Note: the PDK is modified. The flow below ran on ASAP7 with modified .lib files, in which the cells' delays, pin capacitances and power were randomly rescaled. The results are therefore not those of the original ASAP7. The other PDK files (.lef, .gds, wire RC) are unchanged.

==> config.mk <==
export PLATFORM = asap7
export DESIGN_NAME = calc_result_rx_flat
export DESIGN_NICKNAME = d
export VERILOG_FILES = /design/src/rtl/calc_rx_pkg.sv /design/src/rtl/calc_result_rx_if.sv /design/src/rtl/calc_rx_edge.sv /design/src/rtl/calc_result_rx.sv /design/src/flat_wrapper.sv
export SDC_FILE = /design/constraint.sdc
export NUM_CORES = 1
export LEC_CHECK = 0
export ABC_CLOCK_PERIOD_IN_PS = 284
export BUFFER_PORTS_ARGS = -buffer_cell BUFx2_ASAP7_75t_R
export CORE_ASPECT_RATIO = 1.25
export CORE_MARGIN = 3
export CORE_UTILIZATION = 45
export CORNER = WC
export CTS_CLUSTER_DIAMETER = 5
export DETAILED_ROUTE_END_ITERATION = 10
export GPL_ROUTABILITY_DRIVEN = 0
export PLACE_DENSITY = 0.8
export SYNTH_ARGS = -nofsm -noshare
export SYNTH_HDL_FRONTEND = slang
export SYNTH_SLANG_ARGS = --single-unit
export WC_NLDM_LIB_FILES = /design/modified/asap7sc7p5t_AO_RVT_SS_nldm_211120.lib /design/modified/asap7sc7p5t_INVBUF_RVT_SS_nldm_220122.lib /design/modified/asap7sc7p5t_OA_RVT_SS_nldm_211120.lib /design/modified/asap7sc7p5t_SIMPLE_RVT_SS_nldm_211120.lib /design/modified/asap7sc7p5t_SEQ_RVT_SS_nldm_220123.lib
==> constraint.sdc <==
# times in ps, capacitances in fF
create_clock -name Clk -period 284 [get_ports Clk]
set_input_delay 56.8 -clock Clk [delete_from_list [all_inputs] [get_ports Clk]]
set_output_delay 56.8 -clock Clk [all_outputs]
set_load 10 [all_outputs]
==> src/rtl/calc_rx_pkg.sv <==
// rtl/calc_rx_pkg.sv - shared types and defaults for the calculator result receiver
package calc_rx_pkg;

    typedef enum logic {
        IDLE = 1'b0,
        RECV = 1'b1
    } rx_state_e;

    localparam int DATA_W_DEF = 16;
    localparam int NIB_W_DEF  = 4;
    localparam int STATS_W    = 16;

endpackage

==> src/rtl/calc_result_rx_if.sv <==
// rtl/calc_result_rx_if.sv - valid/ready result hand-off between receiver and consumer
interface calc_result_rx_if #(
    parameter int DATA_W = calc_rx_pkg::DATA_W_DEF
);
    logic [DATA_W-1:0] Result;
    logic              ResultValid;
    logic              ResultReady;

    modport master (output Result, output ResultValid, input ResultReady);
    modport slave  (input Result, input ResultValid, output ResultReady);
endinterface

==> src/rtl/calc_rx_edge.sv <==
// rtl/calc_rx_edge.sv - rising-edge detector for the ClkTx strobe, sampled as data in the Clk domain
module calc_rx_edge (
    input  logic Clk,
    input  logic Reset,
    input  logic ClkTx,
    output logic TxRise
);
    logic clk_tx_q;

    always_ff @(posedge Clk or posedge Reset) begin
        if (Reset) clk_tx_q <= 1'b0;
        else       clk_tx_q <= ClkTx;
    end

    // Delayed copy resets low so a strobe already high at reset release counts as a rise
    assign TxRise = ClkTx & ~clk_tx_q;
endmodule

==> src/rtl/calc_result_rx.sv <==
// rtl/calc_result_rx.sv - nibble deserializer with one-entry result buffer; CALC_RX_STATS_EN adds word/error counters
module calc_result_rx
    import calc_rx_pkg::*;
#(
    parameter int DATA_W = DATA_W_DEF,
    parameter int NIB_W  = NIB_W_DEF
) (
    input  logic             Clk,
    input  logic             Reset,
    input  logic             ClkTx,
    input  logic             DOutValid,
    input  logic [NIB_W-1:0] DataOut,
    calc_result_rx_if.master res,
    output logic             RxBusy,
    output logic             FrameErr,
    output logic             Overrun
`ifdef CALC_RX_STATS_EN
    ,
    output logic [STATS_W-1:0] WordCnt,
    output logic [STATS_W-1:0] ErrCnt
`endif
);
    localparam int NNIB  = DATA_W / NIB_W;
    localparam int CNT_W = (NNIB > 1) ? $clog2(NNIB) : 1;
    localparam logic [CNT_W-1:0] LAST_NIB = CNT_W'(NNIB - 1);

    rx_state_e         state, state_nx;
    logic [CNT_W-1:0]  nib_cnt, nib_cnt_nx;
    logic [DATA_W-1:0] shift, shift_nx;
    logic              tx_rise;
    logic              word_done;
    logic              frame_err_nx;
    logic              accept;
    logic              overrun_nx;

    calc_rx_edge u_edge (
        .Clk    (Clk),
        .Reset  (Reset),
        .ClkTx  (ClkTx),
        .TxRise (tx_rise)
    );

    always_comb begin
        state_nx     = state;
        nib_cnt_nx   = nib_cnt;
        shift_nx     = shift;
        word_done    = 1'b0;
        frame_err_nx = 1'b0;
        if (tx_rise) begin
            case (state)
                IDLE: begin
                    if (DOutValid) begin
                        shift_nx = DATA_W'(DataOut);
                        if (NNIB == 1) begin
                            word_done = 1'b1;
                        end else begin
                            nib_cnt_nx = CNT_W'(1);
                            state_nx   = RECV;
                        end
                    end
                end
                RECV: begin
                    if (DOutValid) begin
                        shift_nx = (shift << NIB_W) | DATA_W'(DataOut);
                        if (nib_cnt == LAST_NIB) begin
                            word_done  = 1'b1;
                            state_nx   = IDLE;
                            nib_cnt_nx = '0;
                        end else begin
                            nib_cnt_nx = nib_cnt + CNT_W'(1);
                        end
                    end else begin
                        frame_err_nx = 1'b1;
                        state_nx     = IDLE;
                        nib_cnt_nx   = '0;
                    end
                end
                default: begin
                    state_nx   = IDLE;
                    nib_cnt_nx = '0;
                end
            endcase
        end
    end

    // A completing word may take the slot the consumer is draining this same cycle
    assign accept     = word_done & (~res.ResultValid | res.ResultReady);
    assign overrun_nx = word_done & ~accept;

    always_ff @(posedge Clk or posedge Reset) begin
        if (Reset) begin
            state           <= IDLE;
            nib_cnt         <= '0;
            shift           <= '0;
            FrameErr        <= 1'b0;
            Overrun         <= 1'b0;
            res.Result      <= '0;
            res.ResultValid <= 1'b0;
        end else begin
            state    <= state_nx;
            nib_cnt  <= nib_cnt_nx;
            shift    <= shift_nx;
            FrameErr <= frame_err_nx;
            Overrun  <= overrun_nx;
            if (accept) begin
                res.Result      <= shift_nx;
                res.ResultValid <= 1'b1;
            end else if (res.ResultValid & res.ResultReady) begin
                res.ResultValid <= 1'b0;
            end
        end
    end

    assign RxBusy = (state == RECV);

`ifdef CALC_RX_STATS_EN
    logic [1:0]         err_inc;
    logic [STATS_W:0]   err_sum;

    assign err_inc = {1'b0, frame_err_nx} + {1'b0, overrun_nx};
    assign err_sum = {1'b0, ErrCnt} + (STATS_W + 1)'(err_inc);

    always_ff @(posedge Clk or posedge Reset) begin
        if (Reset) begin
            WordCnt <= '0;
            ErrCnt  <= '0;
        end else begin
            if (accept && (WordCnt != '1)) WordCnt <= WordCnt + STATS_W'(1);
            ErrCnt <= err_sum[STATS_W] ? '1 : err_sum[STATS_W-1:0];
        end
    end
`endif
endmodule
==> src/flat_wrapper.sv <==
// flat-port wrapper written by rule: the top's interface ports become plain ports
module calc_result_rx_flat import calc_rx_pkg::*;
#(
    parameter int DATA_W = DATA_W_DEF,
    parameter int NIB_W  = NIB_W_DEF
)
  (Clk, Reset, ClkTx, DOutValid, DataOut, RxBusy, FrameErr, Overrun, res_Result, res_ResultValid, res_ResultReady);
  calc_result_rx_if #(.DATA_W(DATA_W)) res_i ();
  input  logic Clk;
  input  logic Reset;
  input  logic ClkTx;
  input  logic DOutValid;
  input  logic [NIB_W-1:0] DataOut;
  output logic RxBusy;
  output logic FrameErr;
  output logic Overrun;
  output wire logic [$bits(res_i.Result)-1:0] res_Result;
  output wire logic [$bits(res_i.ResultValid)-1:0] res_ResultValid;
  input wire logic [$bits(res_i.ResultReady)-1:0] res_ResultReady;
  assign res_Result = res_i.Result;
  assign res_ResultValid = res_i.ResultValid;
  assign res_i.ResultReady = res_ResultReady;
  calc_result_rx #(.DATA_W(DATA_W), .NIB_W(NIB_W)) u_core (.Clk(Clk), .Reset(Reset), .ClkTx(ClkTx), .DOutValid(DOutValid), .DataOut(DataOut), .res(res_i), .RxBusy(RxBusy), .FrameErr(FrameErr), .Overrun(Overrun));
endmodule
==> asap7_excerpts/config.mk <==
# Excerpt of asap7/config.mk
# A value set with ?= is a default, which the design's own settings replace.
export DONT_USE_CELLS          = *x1p*_ASAP7* *xp*_ASAP7*
export DONT_USE_CELLS          += SDF* ICG*
export IO_PLACER_H             ?= M4
export IO_PLACER_V             ?= M5
export PLACE_DENSITY ?= 0.60
export MIN_ROUTING_LAYER       ?= M2
export MIN_CLK_ROUTING_LAYER   ?= M4
export MAX_ROUTING_LAYER       ?= M7
==> asap7_excerpts/tech.lef <==
# Excerpt of asap7/lef/asap7_tech_1x_201209.lef
LAYER M1
  TYPE ROUTING ;
  DIRECTION VERTICAL ;
  PITCH 0.036 ;
  WIDTH 0.018 ;
END M1
LAYER M2
  TYPE ROUTING ;
  DIRECTION HORIZONTAL ;
  WIDTH 0.018 ;
  PITCH 0.045 0.036 ;
END M2
LAYER M3
  TYPE ROUTING ;
  DIRECTION VERTICAL ;
  PITCH 0.036 ;
  WIDTH 0.018 ;
END M3
LAYER M4
  TYPE ROUTING ;
  DIRECTION HORIZONTAL ;
  PITCH 0.048 ;
  WIDTH 0.024 ;
END M4
LAYER M5
  TYPE ROUTING ;
  DIRECTION VERTICAL ;
  PITCH 0.048 ;
  WIDTH 0.024 ;
END M5
LAYER M6
  TYPE ROUTING ;
  DIRECTION HORIZONTAL ;
  PITCH 0.064 ;
  WIDTH 0.032 ;
END M6
LAYER M7
  TYPE ROUTING ;
  DIRECTION VERTICAL ;
  PITCH 0.064 ;
  WIDTH 0.032 ;
  TYPE ROUTING ;
  DIRECTION VERTICAL ;
END M7
# Excerpt of asap7/lef/asap7sc7p5t_28_R_1x_220121a.lef
SITE asap7sc7p5t
  CLASS CORE ;
  SIZE 0.054 BY 0.270 ;
END asap7sc7p5t
==> asap7_excerpts/setRC.tcl <==
# Excerpt of asap7/setRC.tcl
# kohm/um and fF/um, for estimates until the routed wires are extracted.
set_layer_rc -layer M2 -resistance 4.62311E-02 -capacitance 1.84542E-01
set_layer_rc -layer M3 -resistance 3.63251E-02 -capacitance 1.53955E-01
set_layer_rc -layer M4 -resistance 2.03083E-02 -capacitance 1.89434E-01
set_layer_rc -layer M5 -resistance 1.93005E-02 -capacitance 1.71593E-01
set_layer_rc -layer M6 -resistance 1.18619E-02 -capacitance 1.76146E-01
set_layer_rc -layer M7 -resistance 1.25311E-02 -capacitance 1.47030E-01
set_wire_rc -signal -resistance 3.23151E-02 -capacitance 1.73323E-01
set_wire_rc -clock -resistance 5.13971E-02 -capacitance 1.44549E-01
==> asap7_excerpts/modified/cells.lib <==
/* modified .lib (not the original values) */
/* An excerpt, not the whole library; the values are the modified ones that the flow read. Cells:
   for some kinds of gate, the type with the most total area after synthesis of run 1. It also
   covers part of the worst setup path after synthesis of run 1. Delay tables are given for some
   arcs of that path, cut to the rows and columns near its slews and loads. Where several tables fit
   an arc's edges, the slowest sets its delay; tables that set no delay on this path are left out.
   The other tables are samples, cut to their first index points. All files have the units and
   conditions of the first. Everything else is left out. */
/* /design/modified/asap7sc7p5t_AO_RVT_SS_nldm_211120.lib (modified) */
library (asap7sc7p5t_AO_RVT_SS_nldm_211120) {
  delay_model : table_lookup;
  capacitive_load_unit (1,ff);
  leakage_power_unit : "1pW";
  time_unit : "1ps";
  voltage_unit : "1V";
  input_threshold_pct_fall : 50;
  input_threshold_pct_rise : 50;
  nom_voltage : 0.63;
  output_threshold_pct_fall : 50;
  output_threshold_pct_rise : 50;
  slew_lower_threshold_pct_fall : 10;
  slew_lower_threshold_pct_rise : 10;
  slew_upper_threshold_pct_fall : 90;
  slew_upper_threshold_pct_rise : 90;
  lu_table_template (delay_template_7x7_x1) {
    variable_1 : input_net_transition;
    variable_2 : total_output_net_capacitance;
  }
  cell (AO32x1_ASAP7_75t_R) {
    area : 0.11664;
    pin (Y) {
      direction : output;
      function : "(A1 * A2 * A3) + (B1 * B2)";
      timing () {
        related_pin : "A1";
        timing_sense : positive_unate;
        timing_type : combinational;
        when : "(A2 * A3 * !B1 * !B2)";
        cell_rise (delay_template_7x7_x1) {
          index_1 ("80, 160, 320");
          index_2 ("0.72, 1.44");
          values ( \
            "43.7515, 48.6478", \
            "54.4415, 59.4646", \
            "68.6281, 74.0894" \
          );
        }
      }
    }
    pin (A1) {
      direction : input;
      capacitance : 0.345564;
      rise_capacitance : 0.343438;
      fall_capacitance : 0.345564;
    }
    pin (A2) {
      direction : input;
      capacitance : 0.283312;
      rise_capacitance : 0.283312;
      fall_capacitance : 0.281327;
    }
    pin (A3) {
      direction : input;
      capacitance : 0.319054;
      rise_capacitance : 0.319054;
      fall_capacitance : 0.316227;
    }
    pin (B1) {
      direction : input;
      capacitance : 0.30739;
      rise_capacitance : 0.30739;
      fall_capacitance : 0.307216;
    }
    pin (B2) {
      direction : input;
      capacitance : 0.27609;
      rise_capacitance : 0.27609;
      fall_capacitance : 0.272989;
    }
  }
  cell (AOI21x1_ASAP7_75t_R) {
    area : 0.11664;
    leakage_power () {
      value : 922.473;
    }
    pin (Y) {
      direction : output;
      function : "(!A1 * !B) + (!A2 * !B)";
    }
    pin (A1) {
      direction : input;
      capacitance : 0.761793;
      rise_capacitance : 0.755399;
      fall_capacitance : 0.761793;
    }
    pin (A2) {
      direction : input;
      capacitance : 0.65516;
      rise_capacitance : 0.65516;
      fall_capacitance : 0.653496;
    }
    pin (B) {
      direction : input;
      capacitance : 0.789099;
      rise_capacitance : 0.789099;
      fall_capacitance : 0.787538;
    }
  }
}
/* /design/modified/asap7sc7p5t_INVBUF_RVT_SS_nldm_220122.lib (modified) */
library (asap7sc7p5t_INVBUF_RVT_SS_nldm_211120) {
  lu_table_template (delay_template_7x7_x1) {
    variable_1 : input_net_transition;
    variable_2 : total_output_net_capacitance;
  }
  power_lut_template (power_template_7x7_x1) {
    variable_1 : input_transition_time;
    variable_2 : total_output_net_capacitance;
  }
  cell (BUFx2_ASAP7_75t_R) {
    area : 0.0729;
    pin (Y) {
      direction : output;
      function : "A";
      timing () {
        related_pin : "A";
        timing_sense : positive_unate;
        timing_type : combinational;
        cell_rise (delay_template_7x7_x1) {
          index_1 ("5, 10, 20");
          index_2 ("1.44, 2.88, 5.76");
          values ( \
            "25.1393, 30.5959, 40.5464", \
            "27.0933, 32.5744, 42.4224", \
            "30.7939, 36.2255, 46.1851" \
          );
        }
        cell_fall (delay_template_7x7_x1) {
          index_1 ("5, 10, 20, 40, 80");
          index_2 ("2.88, 5.76, 11.52");
          values ( \
            "33.3074, 41.444, 56.3396", \
            "34.9936, 43.1418, 58.0524", \
            "38.7352, 46.8724, 61.8095", \
            "45.9849, 54.0897, 68.8719", \
            "57.7325, 66.1493, 81.1675" \
          );
        }
      }
    }
    pin (A) {
      direction : input;
      capacitance : 0.400135;
      rise_capacitance : 0.400135;
      fall_capacitance : 0.400036;
    }
  }
  cell (BUFx6f_ASAP7_75t_R) {
    area : 0.1458;
    leakage_power () {
      value : 4582.75;
    }
    pin (Y) {
      direction : output;
      function : "A";
      internal_power () {
        related_pin : "A";
        rise_power (power_template_7x7_x1) {
          index_1 ("5, 10");
          index_2 ("2.88, 5.76, 11.52");
          values ( \
            "0.531099, 0.553703, 0.574833", \
            "0.52488, 0.547025, 0.568427" \
          );
        }
      }
    }
    pin (A) {
      direction : input;
      capacitance : 0.8842;
      rise_capacitance : 0.8842;
      fall_capacitance : 0.883236;
    }
  }
  cell (INVx1_ASAP7_75t_R) {
    area : 0.04374;
    leakage_power () {
      value : 360.651;
    }
    pin (Y) {
      direction : output;
      function : "!A";
      timing () {
        related_pin : "A";
        timing_sense : negative_unate;
        timing_type : combinational;
        cell_rise (delay_template_7x7_x1) {
          index_1 ("20, 40");
          index_2 ("5.76, 11.52, 23.04");
          values ( \
            "40.5479, 71.8128, 134.399", \
            "47.0448, 78.2147, 140.572" \
          );
        }
      }
    }
    pin (A) {
      direction : input;
      capacitance : 0.520889;
      rise_capacitance : 0.520889;
      fall_capacitance : 0.520301;
    }
  }
}
/* /design/modified/asap7sc7p5t_OA_RVT_SS_nldm_211120.lib (modified) */
library (asap7sc7p5t_OA_RVT_SS_nldm_211120) {
  lu_table_template (delay_template_7x7_x1) {
    variable_1 : input_net_transition;
    variable_2 : total_output_net_capacitance;
  }
  power_lut_template (power_template_7x7_x1) {
    variable_1 : input_transition_time;
    variable_2 : total_output_net_capacitance;
  }
  cell (OA21x2_ASAP7_75t_R) {
    area : 0.10206;
    leakage_power () {
      value : 1796.89;
    }
    pin (Y) {
      direction : output;
      function : "(A1 * B) + (A2 * B)";
      timing () {
        related_pin : "A1";
        timing_sense : positive_unate;
        timing_type : combinational;
        cell_rise (delay_template_7x7_x1) {
          index_1 ("5, 10");
          index_2 ("1.44, 2.88, 5.76");
          values ( \
            "20.2322, 24.1197, 30.9048", \
            "21.258, 25.1509, 31.9382" \
          );
        }
      }
      internal_power () {
        related_pin : "B";
        when : "(!A1 * A2)";
        rise_power (power_template_7x7_x1) {
          index_1 ("5, 10");
          index_2 ("1.44, 2.88");
          values ( \
            "0.137654, 0.143701", \
            "0.135728, 0.141562" \
          );
        }
      }
    }
    pin (A1) {
      direction : input;
      capacitance : 0.353973;
      rise_capacitance : 0.350748;
      fall_capacitance : 0.353973;
    }
    pin (A2) {
      direction : input;
      capacitance : 0.374618;
      rise_capacitance : 0.374618;
      fall_capacitance : 0.37408;
    }
    pin (B) {
      direction : input;
      capacitance : 0.36681;
      rise_capacitance : 0.36681;
      fall_capacitance : 0.362627;
    }
  }
}
/* /design/modified/asap7sc7p5t_SIMPLE_RVT_SS_nldm_211120.lib (modified) */
library (asap7sc7p5t_SIMPLE_RVT_SS_nldm_211120) {
  lu_table_template (delay_template_7x7_x1) {
    variable_1 : input_net_transition;
    variable_2 : total_output_net_capacitance;
  }
  cell (AND3x4_ASAP7_75t_R) {
    area : 0.20412;
    leakage_power () {
      value : 2403.19;
    }
    pin (Y) {
      direction : output;
      function : "(A * B * C)";
      timing () {
        related_pin : "A";
        timing_sense : positive_unate;
        timing_type : combinational;
        cell_rise (delay_template_7x7_x1) {
          index_1 ("5, 10, 20");
          index_2 ("2.88, 5.76");
          values ( \
            "37.5945, 44.3494", \
            "38.9558, 45.7308", \
            "41.9264, 48.69" \
          );
        }
      }
    }
    pin (A) {
      direction : input;
      capacitance : 0.660052;
      rise_capacitance : 0.659721;
      fall_capacitance : 0.660052;
    }
    pin (B) {
      direction : input;
      capacitance : 0.630224;
      rise_capacitance : 0.630224;
      fall_capacitance : 0.60687;
    }
    pin (C) {
      direction : input;
      capacitance : 0.652846;
      rise_capacitance : 0.652846;
      fall_capacitance : 0.628026;
    }
  }
  cell (NAND2x1_ASAP7_75t_R) {
    area : 0.08748;
    leakage_power () {
      value : 479.353;
    }
    pin (Y) {
      direction : output;
      function : "(!A) + (!B)";
      timing () {
        related_pin : "A";
        timing_sense : negative_unate;
        timing_type : combinational;
        cell_rise (delay_template_7x7_x1) {
          index_1 ("5, 10");
          index_2 ("0.72, 1.44, 2.88");
          values ( \
            "11.1712, 14.7134, 21.6486", \
            "12.3983, 15.9709, 22.9349" \
          );
        }
      }
    }
    pin (A) {
      direction : input;
      capacitance : 0.739919;
      rise_capacitance : 0.739919;
      fall_capacitance : 0.713936;
    }
    pin (B) {
      direction : input;
      capacitance : 0.739555;
      rise_capacitance : 0.739482;
      fall_capacitance : 0.739555;
    }
  }
  cell (NOR2x1_ASAP7_75t_R) {
    area : 0.08748;
    leakage_power () {
      value : 825.043;
    }
    pin (Y) {
      direction : output;
      function : "(!A * !B)";
      timing () {
        related_pin : "A";
        timing_sense : negative_unate;
        timing_type : combinational;
        cell_rise (delay_template_7x7_x1) {
          index_1 ("5, 10");
          index_2 ("0.72, 1.44");
          values ( \
            "11.7135, 15.6196", \
            "13.0845, 17.0196" \
          );
        }
      }
    }
    pin (A) {
      direction : input;
      capacitance : 0.629937;
      rise_capacitance : 0.611772;
      fall_capacitance : 0.629937;
    }
    pin (B) {
      direction : input;
      capacitance : 0.640288;
      rise_capacitance : 0.640288;
      fall_capacitance : 0.639134;
    }
  }
  cell (OR3x1_ASAP7_75t_R) {
    area : 0.08748;
    leakage_power () {
      value : 985.427;
    }
    pin (Y) {
      direction : output;
      function : "(A) + (B) + (C)";
      timing () {
        related_pin : "A";
        timing_sense : positive_unate;
        timing_type : combinational;
        cell_rise (delay_template_7x7_x1) {
          index_1 ("5, 10");
          index_2 ("0.72, 1.44");
          values ( \
            "14.4381, 18.0958", \
            "15.747, 19.4227" \
          );
        }
      }
    }
    pin (A) {
      direction : input;
      capacitance : 0.362458;
      rise_capacitance : 0.362458;
      fall_capacitance : 0.36197;
    }
    pin (B) {
      direction : input;
      capacitance : 0.337196;
      rise_capacitance : 0.332844;
      fall_capacitance : 0.337196;
    }
    pin (C) {
      direction : input;
      capacitance : 0.33754;
      rise_capacitance : 0.331643;
      fall_capacitance : 0.33754;
    }
  }
  cell (TIEHIx1_ASAP7_75t_R) {
    area : 0.04374;
    leakage_power () {
      value : 0.86896;
    }
    pin (H) {
      direction : output;
      function : "1";
    }
  }
}
/* /design/modified/asap7sc7p5t_SEQ_RVT_SS_nldm_220123.lib (modified) */
library (asap7sc7p5t_SEQ_RVT_SS_nldm_220123) {
  lu_table_template (delay_template_7x7) {
    variable_1 : input_net_transition;
    variable_2 : total_output_net_capacitance;
  }
  power_lut_template (passive_power_template_7x1) {
    variable_1 : input_transition_time;
  }
  cell (DFFASRHQNx1_ASAP7_75t_R) {
    area : 0.37908;
    leakage_power () {
      value : 1842.02;
    }
    pin (QN) {
      direction : output;
      function : "IQN";
      timing () {
        related_pin : "CLK";
        timing_sense : non_unate;
        timing_type : rising_edge;
        cell_fall (delay_template_7x7) {
          index_1 ("5, 10, 20");
          index_2 ("0.72, 1.44");
          values ( \
            "52.2244, 58.304", \
            "53.4153, 59.5085", \
            "55.8214, 61.8993" \
          );
        }
      }
    }
    pin (CLK) {
      direction : input;
      capacitance : 0.386244;
      rise_capacitance : 0.386244;
      fall_capacitance : 0.385722;
      internal_power () {
        when : "(!D * !RESETN * !SETN * !QN)";
        rise_power (passive_power_template_7x1) {
          index_1 ("5, 10, 20");
          values ( \
            "0.354488, 0.351862, 0.347704" \
          );
        }
      }
    }
    pin (D) {
      direction : input;
      capacitance : 0.469752;
      rise_capacitance : 0.469752;
      fall_capacitance : 0.464307;
    }
    pin (RESETN) {
      direction : input;
      capacitance : 0.626582;
      rise_capacitance : 0.626582;
      fall_capacitance : 0.623949;
    }
    pin (SETN) {
      direction : input;
      capacitance : 0.913505;
      rise_capacitance : 0.913505;
      fall_capacitance : 0.913051;
    }
    ff (IQN,IQNN) {
      clear : "!SETN";
      clocked_on : "CLK";
      next_state : "!D";
      preset : "!RESETN";
    }
  }
}
(results with the modified .lib)
# Cells and area after synthesis of run 1, for the excerpt's cell types
# synth_cell_usage
lib_cell	n	total_area_um2
DFFASRHQNx1	39	14.784
OA21x2	29	2.960
BUFx6f	20	2.916
NAND2x1	18	1.575
AOI21x1	12	1.400
INVx1	26	1.137
BUFx2	7	0.510
NOR2x1	5	0.437
OR3x1	3	0.262
AND3x4	1	0.204
AO32x1	1	0.117
TIEHIx1	1	0.044
other types (10)	19	2.114
all cells	181	28.460

# Slew, load and delay along the worst setup path after synthesis of run 1
# No wires, ideal clock.
# synth_launch
path_kind	flip-flop to flip-flop
launch_clock_arrival_ps	0.0
# synth_arcs
lib_cell	arc	edge_in_out	input_transition_ps	output_load_fF	arc_delay_ps
DFFASRHQNx1	CLK -> QN	rise -> fall	0.0	0.40	48.3
BUFx2	A -> Y	fall -> fall	19.9	3.59	40.7
BUFx2	A -> Y	fall -> fall	26.0	3.79	43.5
INVx1	A -> Y	fall -> rise	27.0	10.72	69.8
AO32x1	A1 -> Y	rise -> rise	131.9	0.40	48.5
BUFx2	A -> Y	rise -> rise	16.5	0.47	25.8
# synth_capture
arrival_time_ps	276.6
required_ps	262.4
path_slack_ps	-14.2

(results with the modified .lib)
==> results by group, run 1 <==
Floorplanning
  – # rows: 32
  – Die area: 195.3 sq um
  – Die span in y: 14.89 um
  – Initial Utilization: 0.4656
  – Core area: 61.12 sq um
  – Die width: 13.11 um
  – Ports: 29

Route
  – DRC violations left: 0
  – Final ANT Viol Nets: 0
  – WL per Instance: 1.471 um
  – Initial drt markers: 35
  – M4 wire length: 37 um
  – M3 wire len: 210 um
  – First-pass DRT Iterations: 2
  – Routed vias/inst: 5.244
  – WL M2: 156 um
  – Top sig layer: M5
  – Wirelength, routed: 434 um
  – DR vias: 1547

Yosys
  – Mapped cell area: 28.46 sq um
  – Synth cell types: 22
  – Seq/Total Area, Yosys: 0.5195
  – Synthesized instance count: 181
  – Yosys warns: 1
  – Syn avg cell area: 0.1572 sq um
  – #FFs+latches synth: 39

Global routing
  – Largest net degree at the start of global routing: 40
  – First-pass GRT wire length: 712 um
  – Vias in the first global route: 1479
  – Global route total overflow: 0
  – Total GRT Usage: 0.02796

STA
  – Total negative slack: 0 ps
  – Worst-Margin Slew: 198.1 ps
  – Setup violators final: 0
  – Crit path time final: 272.2 ps
  – Max Slew Vio Count: 0
  – Relative slew margins: 0.3810
  – Clk_skew: 8.172 ps
  – Final-report hold violation count: 0
  – Worst setup margin: 11.77 ps
  – Hold slack: 10.98 ps
  – FMAX: 3673 MHz
  – Crit share post-route: 0.9586

Hold path
  – Hold crit path type: input pin to flop

Critical path
  – Critical Path Sink Type: flop
  – Max FO, Critical Path: 15
  – Crit-path cells: BUFx3 -> OR5x1 -> BUFx6f -> NAND2x1 -> OA21x2
  – Slowest stage delay, CP: 81 ps
  – Worst path required time: 340 ps
  – Slowest-stage cell, CP: DFFASRHQNx1
  – Crit path kind: flop to flop
  – Worst Setup Start Kind: flop
  – Critical Path AT: 329 ps

Outcome
  – Status: complete, no violations

Layout
  – # diodes: 0
  – Final std cells w/o fill: 295
  – Final layout net count: 239
  – Post-layout util: 0.5160
  – Share of layout cells above drive strength 1: 0.3420
  – Area delta synth->final: 10.81%

Power and ir drop
  – Power per Cell Area: 15800 nW/um^2
  – Worst VDD drop: 3110 uV
  – Leakage power: 0.1885 uW

Clocking
  – Number of CTS-inserted buffers: 5
  – Clk root buf: BUFx2
  – H-Tree Depth: 2
  – CTS max path bufs: 2
  – TritonCTS clock tree: built
  – Clock-pin slew on the worst setup and hold paths: 51 ps
  – CTS sink cnt: 39
  – Clk Latency, worst-skew pair: 76 ps

Flow run
  – Max Cap Viol: 0

Place
  – Port bufs: 28
  – Post-DP HPWL: 322.7 um
  – # placed instances: 282
  – Pre-CTS WS: 21.47 ps
-- through the flow --
stage / power [uW] / instance area, sq um
2_1_floorplan: 458.4 / 30.14
3_3_place_gp: 433.6 / 30.22
3_5_place_dp: 434.8 / 30.22
4_1_cts: 492.6 / 31.00
5_1_grt: 512.3 / 31.54
6_report: 498.3 / 31.54
-- cell families after synthesis --
logic type / Yosys count / synth area share
AOI/OAI and AO/OA: 51 / 0.1870
buffers and inverters: 58 / 0.1880
DFF: 39 / 0.5195
other: 1 / 0.001537
and+or+nand+nor: 32 / 0.1040
-- final cells by class --
cell class                      instances  area [sq um]
Fill cell                             347         29.58
Timing Repair Buffer                   36         3.164
Multi-Input combinational cell         83         8.281
Inverter                               26         1.166
Clock inverter                          1       0.05832
Tie cell                               39         1.706
Sequential cell                        39         14.78
Clock buffer                            7        0.5103
Tap cell                               64         1.866
-- cell usage after synthesis --
library cell	count	area, sq um
OAI21x1	1	0.1166
DFFASRHQNx1	39	14.78
NAND2x1	18	1.575
BUFx12f	2	0.5249
BUFx3	3	0.2624
OR4x1	1	0.1021
AOI21x1	12	1.400
OR3x1	3	0.2624
NOR2x1	5	0.4374
AND2x2	1	0.08748
AO21x1	7	0.6124
INVx1	26	1.137
OA211x2	1	0.1166
AND3x1	1	0.08748
BUFx2	7	0.5103
OA21x2	29	2.960
TIEHIx1	1	0.04374
AND3x4	1	0.2041
AO32x1	1	0.1166
OR5x1	1	0.1166
BUFx6f	20	2.916
OR2x2	1	0.08748
-- critical path: cells and delay by family (launching register included) --
| family | cells | cell delay, ps |
|---|---|---|
| DFF | 1 | 81 |
| buffers and inverters | 2 | 78 |
| and+or+nand+nor | 2 | 67 |
| AOI/OAI and AO/OA | 1 | 21 |
-- sequential cells by signal, summed over array words and instances, names as in the netlist --
name / count
u_core.FrameErr: 1
u_core.Overrun: 1
u_core.RxBusy: 1
u_core.nib_cnt: 2
u_core.res.Result: 16
u_core.res.ResultValid: 1
u_core.shift: 16
u_core.u_edge.clk_tx_q: 1
-- layout by cell type (no fill, tap or decap) --
cell type    netlist  layout
AND2x2             1       1
AND3x1             1       1
AND3x4             1       1
AO21x1             7       7
AO32x1             1       1
AOI21x1           12      12
BUFx2              7      22
BUFx3              3      17
BUFx6f            20       4
DFFASRHQNx1       39      39
INVx1             26      24
INVx2              0       3
NAND2x1           18      18
NOR2x1             5       5
OA211x2            1       1
OA21x2            29      29
OAI21x1            1       1
OR2x2              1       1
OR3x1              3       3
OR4x1              1       1
OR5x1              1       1
TIEHIx1            1      39
-- repair_timing --
action	4_1_cts	5_1_grt
setup endpoints to repair	2	15
setup buffers	0	3
resized for setup	3	14
endpoints found under the hold margin	2	0
hold buffers	2	0
-- final timing paths --
| check | start | to | slack [ps] | cells after the start |
|---|---|---|---|---|
| setup / recovery | u_core.RxBusy | u_core.res.Result[5] | 12 | 5 |
| hold / removal | DataOut[1] | u_core.shift[1] | 11 | 2 |
| setup reg to reg | u_core.RxBusy | u_core.res.Result[5] | 12 | 5 |
| hold reg to reg | u_core.shift[15] | u_core.shift[15] | 50 | 1 |
| max in group asynchronous | Reset | u_core.u_edge.clk_tx_q | 201 | 2 |
| min in group asynchronous | Reset | u_core.Overrun | 37 | 2 |
-- metal layers --
| layer | global-route usage | vias up |
|---|---|---|
| M1 | - | 606 |
| M2 | 0.05531 | 852 |
| M3 | 0.05132 | 67 |
| M4 | 0.01332 | 22 |
| M5 | 0.01774 | 0 |
| M6 | 0 | 0 |
| M7 | 0 | - |
-- report_power, final --
group | switching [uW] | internal (uW)
registers | 16.5 | 256
logic | 91.7 | 72.4
clock network | 34.7 | 26.9
No activity file was read; power rests on OpenSTA's default activity.
==> inputs of run 2 (changes only) <==
--- a/config.mk
+++ b/config.mk
@@ -15,6 +15,8 @@
 export DETAILED_ROUTE_END_ITERATION = 10
 export GPL_ROUTABILITY_DRIVEN = 0
 export PLACE_DENSITY = 0.8
+export REMOVE_ABC_BUFFERS = 1
+export SKIP_CTS_REPAIR_TIMING = 1
 export SYNTH_ARGS = -nofsm -noshare
 export SYNTH_HDL_FRONTEND = slang
 export SYNTH_SLANG_ARGS = --single-unit
(results with the modified .lib)
==> run 2 against run 1 <==
Compared with the run above: sequential share of layout area increased by 0.13 points; clock power decreased by 2%; design area decreased by 0.28%; count of clock-buffer cells in the layout decreased by 1; non-clock buffer count unchanged; largest cell class unchanged; wire length increased by 2.5%; via count increased by 0.78%; highest routed layer unchanged; worst hold slack got worse by 0.61 ps; clock skew decreased by 0.83 ps.
==> results by group, run 2 (synthesis gave the netlist of run 1 again) <==
Critical path
  – Setup crit start: u_core.RxBusy (unchanged)
  – Critical Path AT: 330 ps (was 329 ps)
  – Worst Setup Start Kind: flop (unchanged)
  – Crit-path cells: BUFx3 -> OR5x1 -> BUFx6f -> NAND2x1 -> OA21x2 (unchanged)
  – Critical Path End: u_core.res.Result[6] (was u_core.res.Result[5])
  – CP Buf/Inv Count: 2 (unchanged)
  – Crit. path cell count: 5 (unchanged)
  – Slowest stage delay, CP: 83 ps (was 81 ps)
  – Worst reg2reg path endpoint: u_core.res.Result[6] (was u_core.res.Result[5])
  – Delay-heaviest family, CP: flip-flops (unchanged)
  – Max FO, Critical Path: 16 (was 15)
  – Slowest-stage cell, CP: DFFASRHQNx1 (unchanged)
  – Path depth of the worst reg2reg path: 5 (unchanged)
  – R2r setup slk: 9 ps (was 12 ps)
  – Worst path required time: 339 ps (was 340 ps)
  – Critical Path Sink Type: flop (unchanged)
  – Worst R2R Start: u_core.RxBusy (unchanged)
  – Crit path kind: flop to flop (unchanged)

Layout
  – Number of fill cells: 316 (was 347)
  – Share of layout cells above drive strength 1: 0.3391 (was 0.3420)
  – Multi-input logic area: 8.281 sq um (unchanged)
  – # diodes: 0 (unchanged)
  – Area delta synth->final: 10.50% (was 10.81%)
  – Register Area: 14.78 sq um (unchanged)
  – Most frequent cells in the layout: DFFASRHQNx1, TIEHIx1, OA21x2, INVx1, BUFx2 (unchanged)
  – Biggest regs: u_core.res.Result: 16 flops, u_core.shift: 16 flops, u_core.nib_cnt: 2 flops (unchanged)
  – Post-layout util: 0.5146 (was 0.5160)
  – Final layout net count: 239 (unchanged)

STA
  – Clk_skew: 7.341 ps (was 8.172 ps)
  – FMAX: 3638 MHz (was 3673 MHz)
  – Worst setup margin: 9.115 ps (was 11.77 ps)
  – Setup violators final: 0 (unchanged)
  – Relative slew margins: 0.4002 (was 0.3810)
  – Final-report hold violation count: 0 (unchanged)
  – RSZ-0062 raised after global routing: false
  – Crit path time final: 274.9 ps (was 272.2 ps)
  – Max Slew Vio Count: 0 (unchanged)
  – Worst-Margin Slew: 191.9 ps (was 198.1 ps)
  – Crit share post-route: 0.9679 (was 0.9586)

Route
  – DRC violations left: 0 (unchanged)
  – M3 wire len: 223 um (was 210 um)
  – WL M2: 155 um (was 156 um)
  – Wirelength, routed: 445 um (was 434 um)
  – M4 wire length: 42 um (was 37 um)
  – Initial drt markers: 37 (was 35)
  – WL per Instance: 1.514 um (was 1.471 um)
  – DR vias: 1559 (was 1547)
  – Final ANT Viol Nets: 0 (unchanged)
  – Routed vias/inst: 5.303 (was 5.244)
  – First-pass DRT Iterations: 2 (unchanged)

Floorplanning
  – Die width: 13.11 um (unchanged)
  – Initial Utilization: 0.4656 (unchanged)
  – Die area: 195.3 sq um (unchanged)
  – Ports: 29 (unchanged)
  – Die span in y: 14.89 um (unchanged)
  – # rows: 32 (unchanged)
  – Core area: 61.12 sq um (unchanged)

Power and ir drop
  – Logic gate share of total power: 0.331 (was 0.330)
  – Clock share of power: 0.121 (was 0.124)
  – Worst VDD drop: 2987 uV (was 3110 uV)
  – Switching part of the total: 0.2871 (was 0.2868)
  – Power per Cell Area: 15860 nW/um^2 (was 15800 nW/um^2)
  – Internal: 355.4 uW (was 355.2 uW)
  – Net Switching: 143.2 uW (was 142.9 uW)
  – Leakage power: 0.1859 uW (was 0.1885 uW)
  – Sequential power share: 0.547 (about the same)

Global routing
  – First-pass GRT wire length: 703 um (was 712 um)
  – Vias in the first global route: 1457 (was 1479)
  – Largest net degree at the start of global routing: 40 (unchanged)
  – Total GRT Usage: 0.02755 (was 0.02796)
  – Global route total overflow: 0 (unchanged)

Clocking
  – H-Tree Depth: 2 (unchanged)
  – Clk Latency, worst-skew pair: 76 ps (about the same)
  – CTS sink cnt: 39 (unchanged)
  – Clock-pin slew on the worst setup and hold paths: 49 ps (was 51 ps)
  – Number of CTS-inserted buffers: 5 (unchanged)
  – CTS max path bufs: 2 (unchanged)
  – Clk root buf: BUFx2 (unchanged)
  – TritonCTS clock tree: built (unchanged)

Place
  – Post-DP HPWL: 326.2 um (was 322.7 um)
  – Pre-CTS WS: 22.09 ps (was 21.47 ps)
  – Port bufs: 28 (unchanged)

Flow run
  – Max Cap Viol: 0 (unchanged)

Outcome
  – Status: complete, no violations (unchanged)

Hold path
  – Hold crit path type: input pin to flop (unchanged)
==> run 2: routing by layer <==
layer	vias up	global-route usage	part of all wire
M1	605	-	-
M2	861	0.05200	0.35
M3	73	0.05238	0.50
M4	20	0.01610	0.094
M5	0	0.01492	0.052
M6	0	0	0
M7	-	0	0
==> run 2: area by class of cell <==
| class | instances | share of cell area |
|---|---|---|
| flip-flops and latches | 39 | 0.4701 |
| multi-input cells | 83 | 0.2633 |
| repair buffers | 36 | 0.09875 |
| well taps | 64 | 0.05934 |
| tie cells | 39 | 0.05424 |
| inverters | 26 | 0.03709 |
| clock buffers | 6 | 0.01530 |
| clock inverters | 1 | 0.001854 |
==> run 2: power by group through the flow <==
stage	Combinational [uW]	Sequential, uW	Clock, uW
2_1_floorplan	123	277	0
3_3_place_gp	155	279	0
3_5_place_dp	156	279	0
4_1_cts	156	273	61.4
5_1_grt	173	275	64.3
6_report	165	273	60.5
==> run 2: worst min-delay path by stage <==
stage	from	endpoint	slack, ps	depth (start not counted)
finish	DataOut[3]	u_core.shift[3]	10	2
global route	DataOut[0]	u_core.shift[0]	4	2
CTS	ClkTx	u_core.u_edge.clk_tx_q	-11	1
detailed placement	u_core.shift[13]	u_core.shift[13]	50	1
global placement	u_core.shift[14]	u_core.shift[14]	50	1
floorplan	ClkTx	u_core.u_edge.clk_tx_q	45	0
==> run 2: through the flow <==
step | power [uW] | instances | hold WS [ps] | area, sq um | TNS, ps
finish | 498.8 | 294 | 10.37 | 31.45 | 0
floorplan | 399.8 | 187 | 44.54 | 25.91 | 0
CTS | 490.8 | 289 | -10.94 | 30.75 | -27.25
global route | 512.0 | 294 | 4.243 | 31.45 | 0
global placement | 433.4 | 282 | 49.67 | 30.21 | 0
detailed placement | 435.0 | 282 | 50.28 | 30.21 | 0
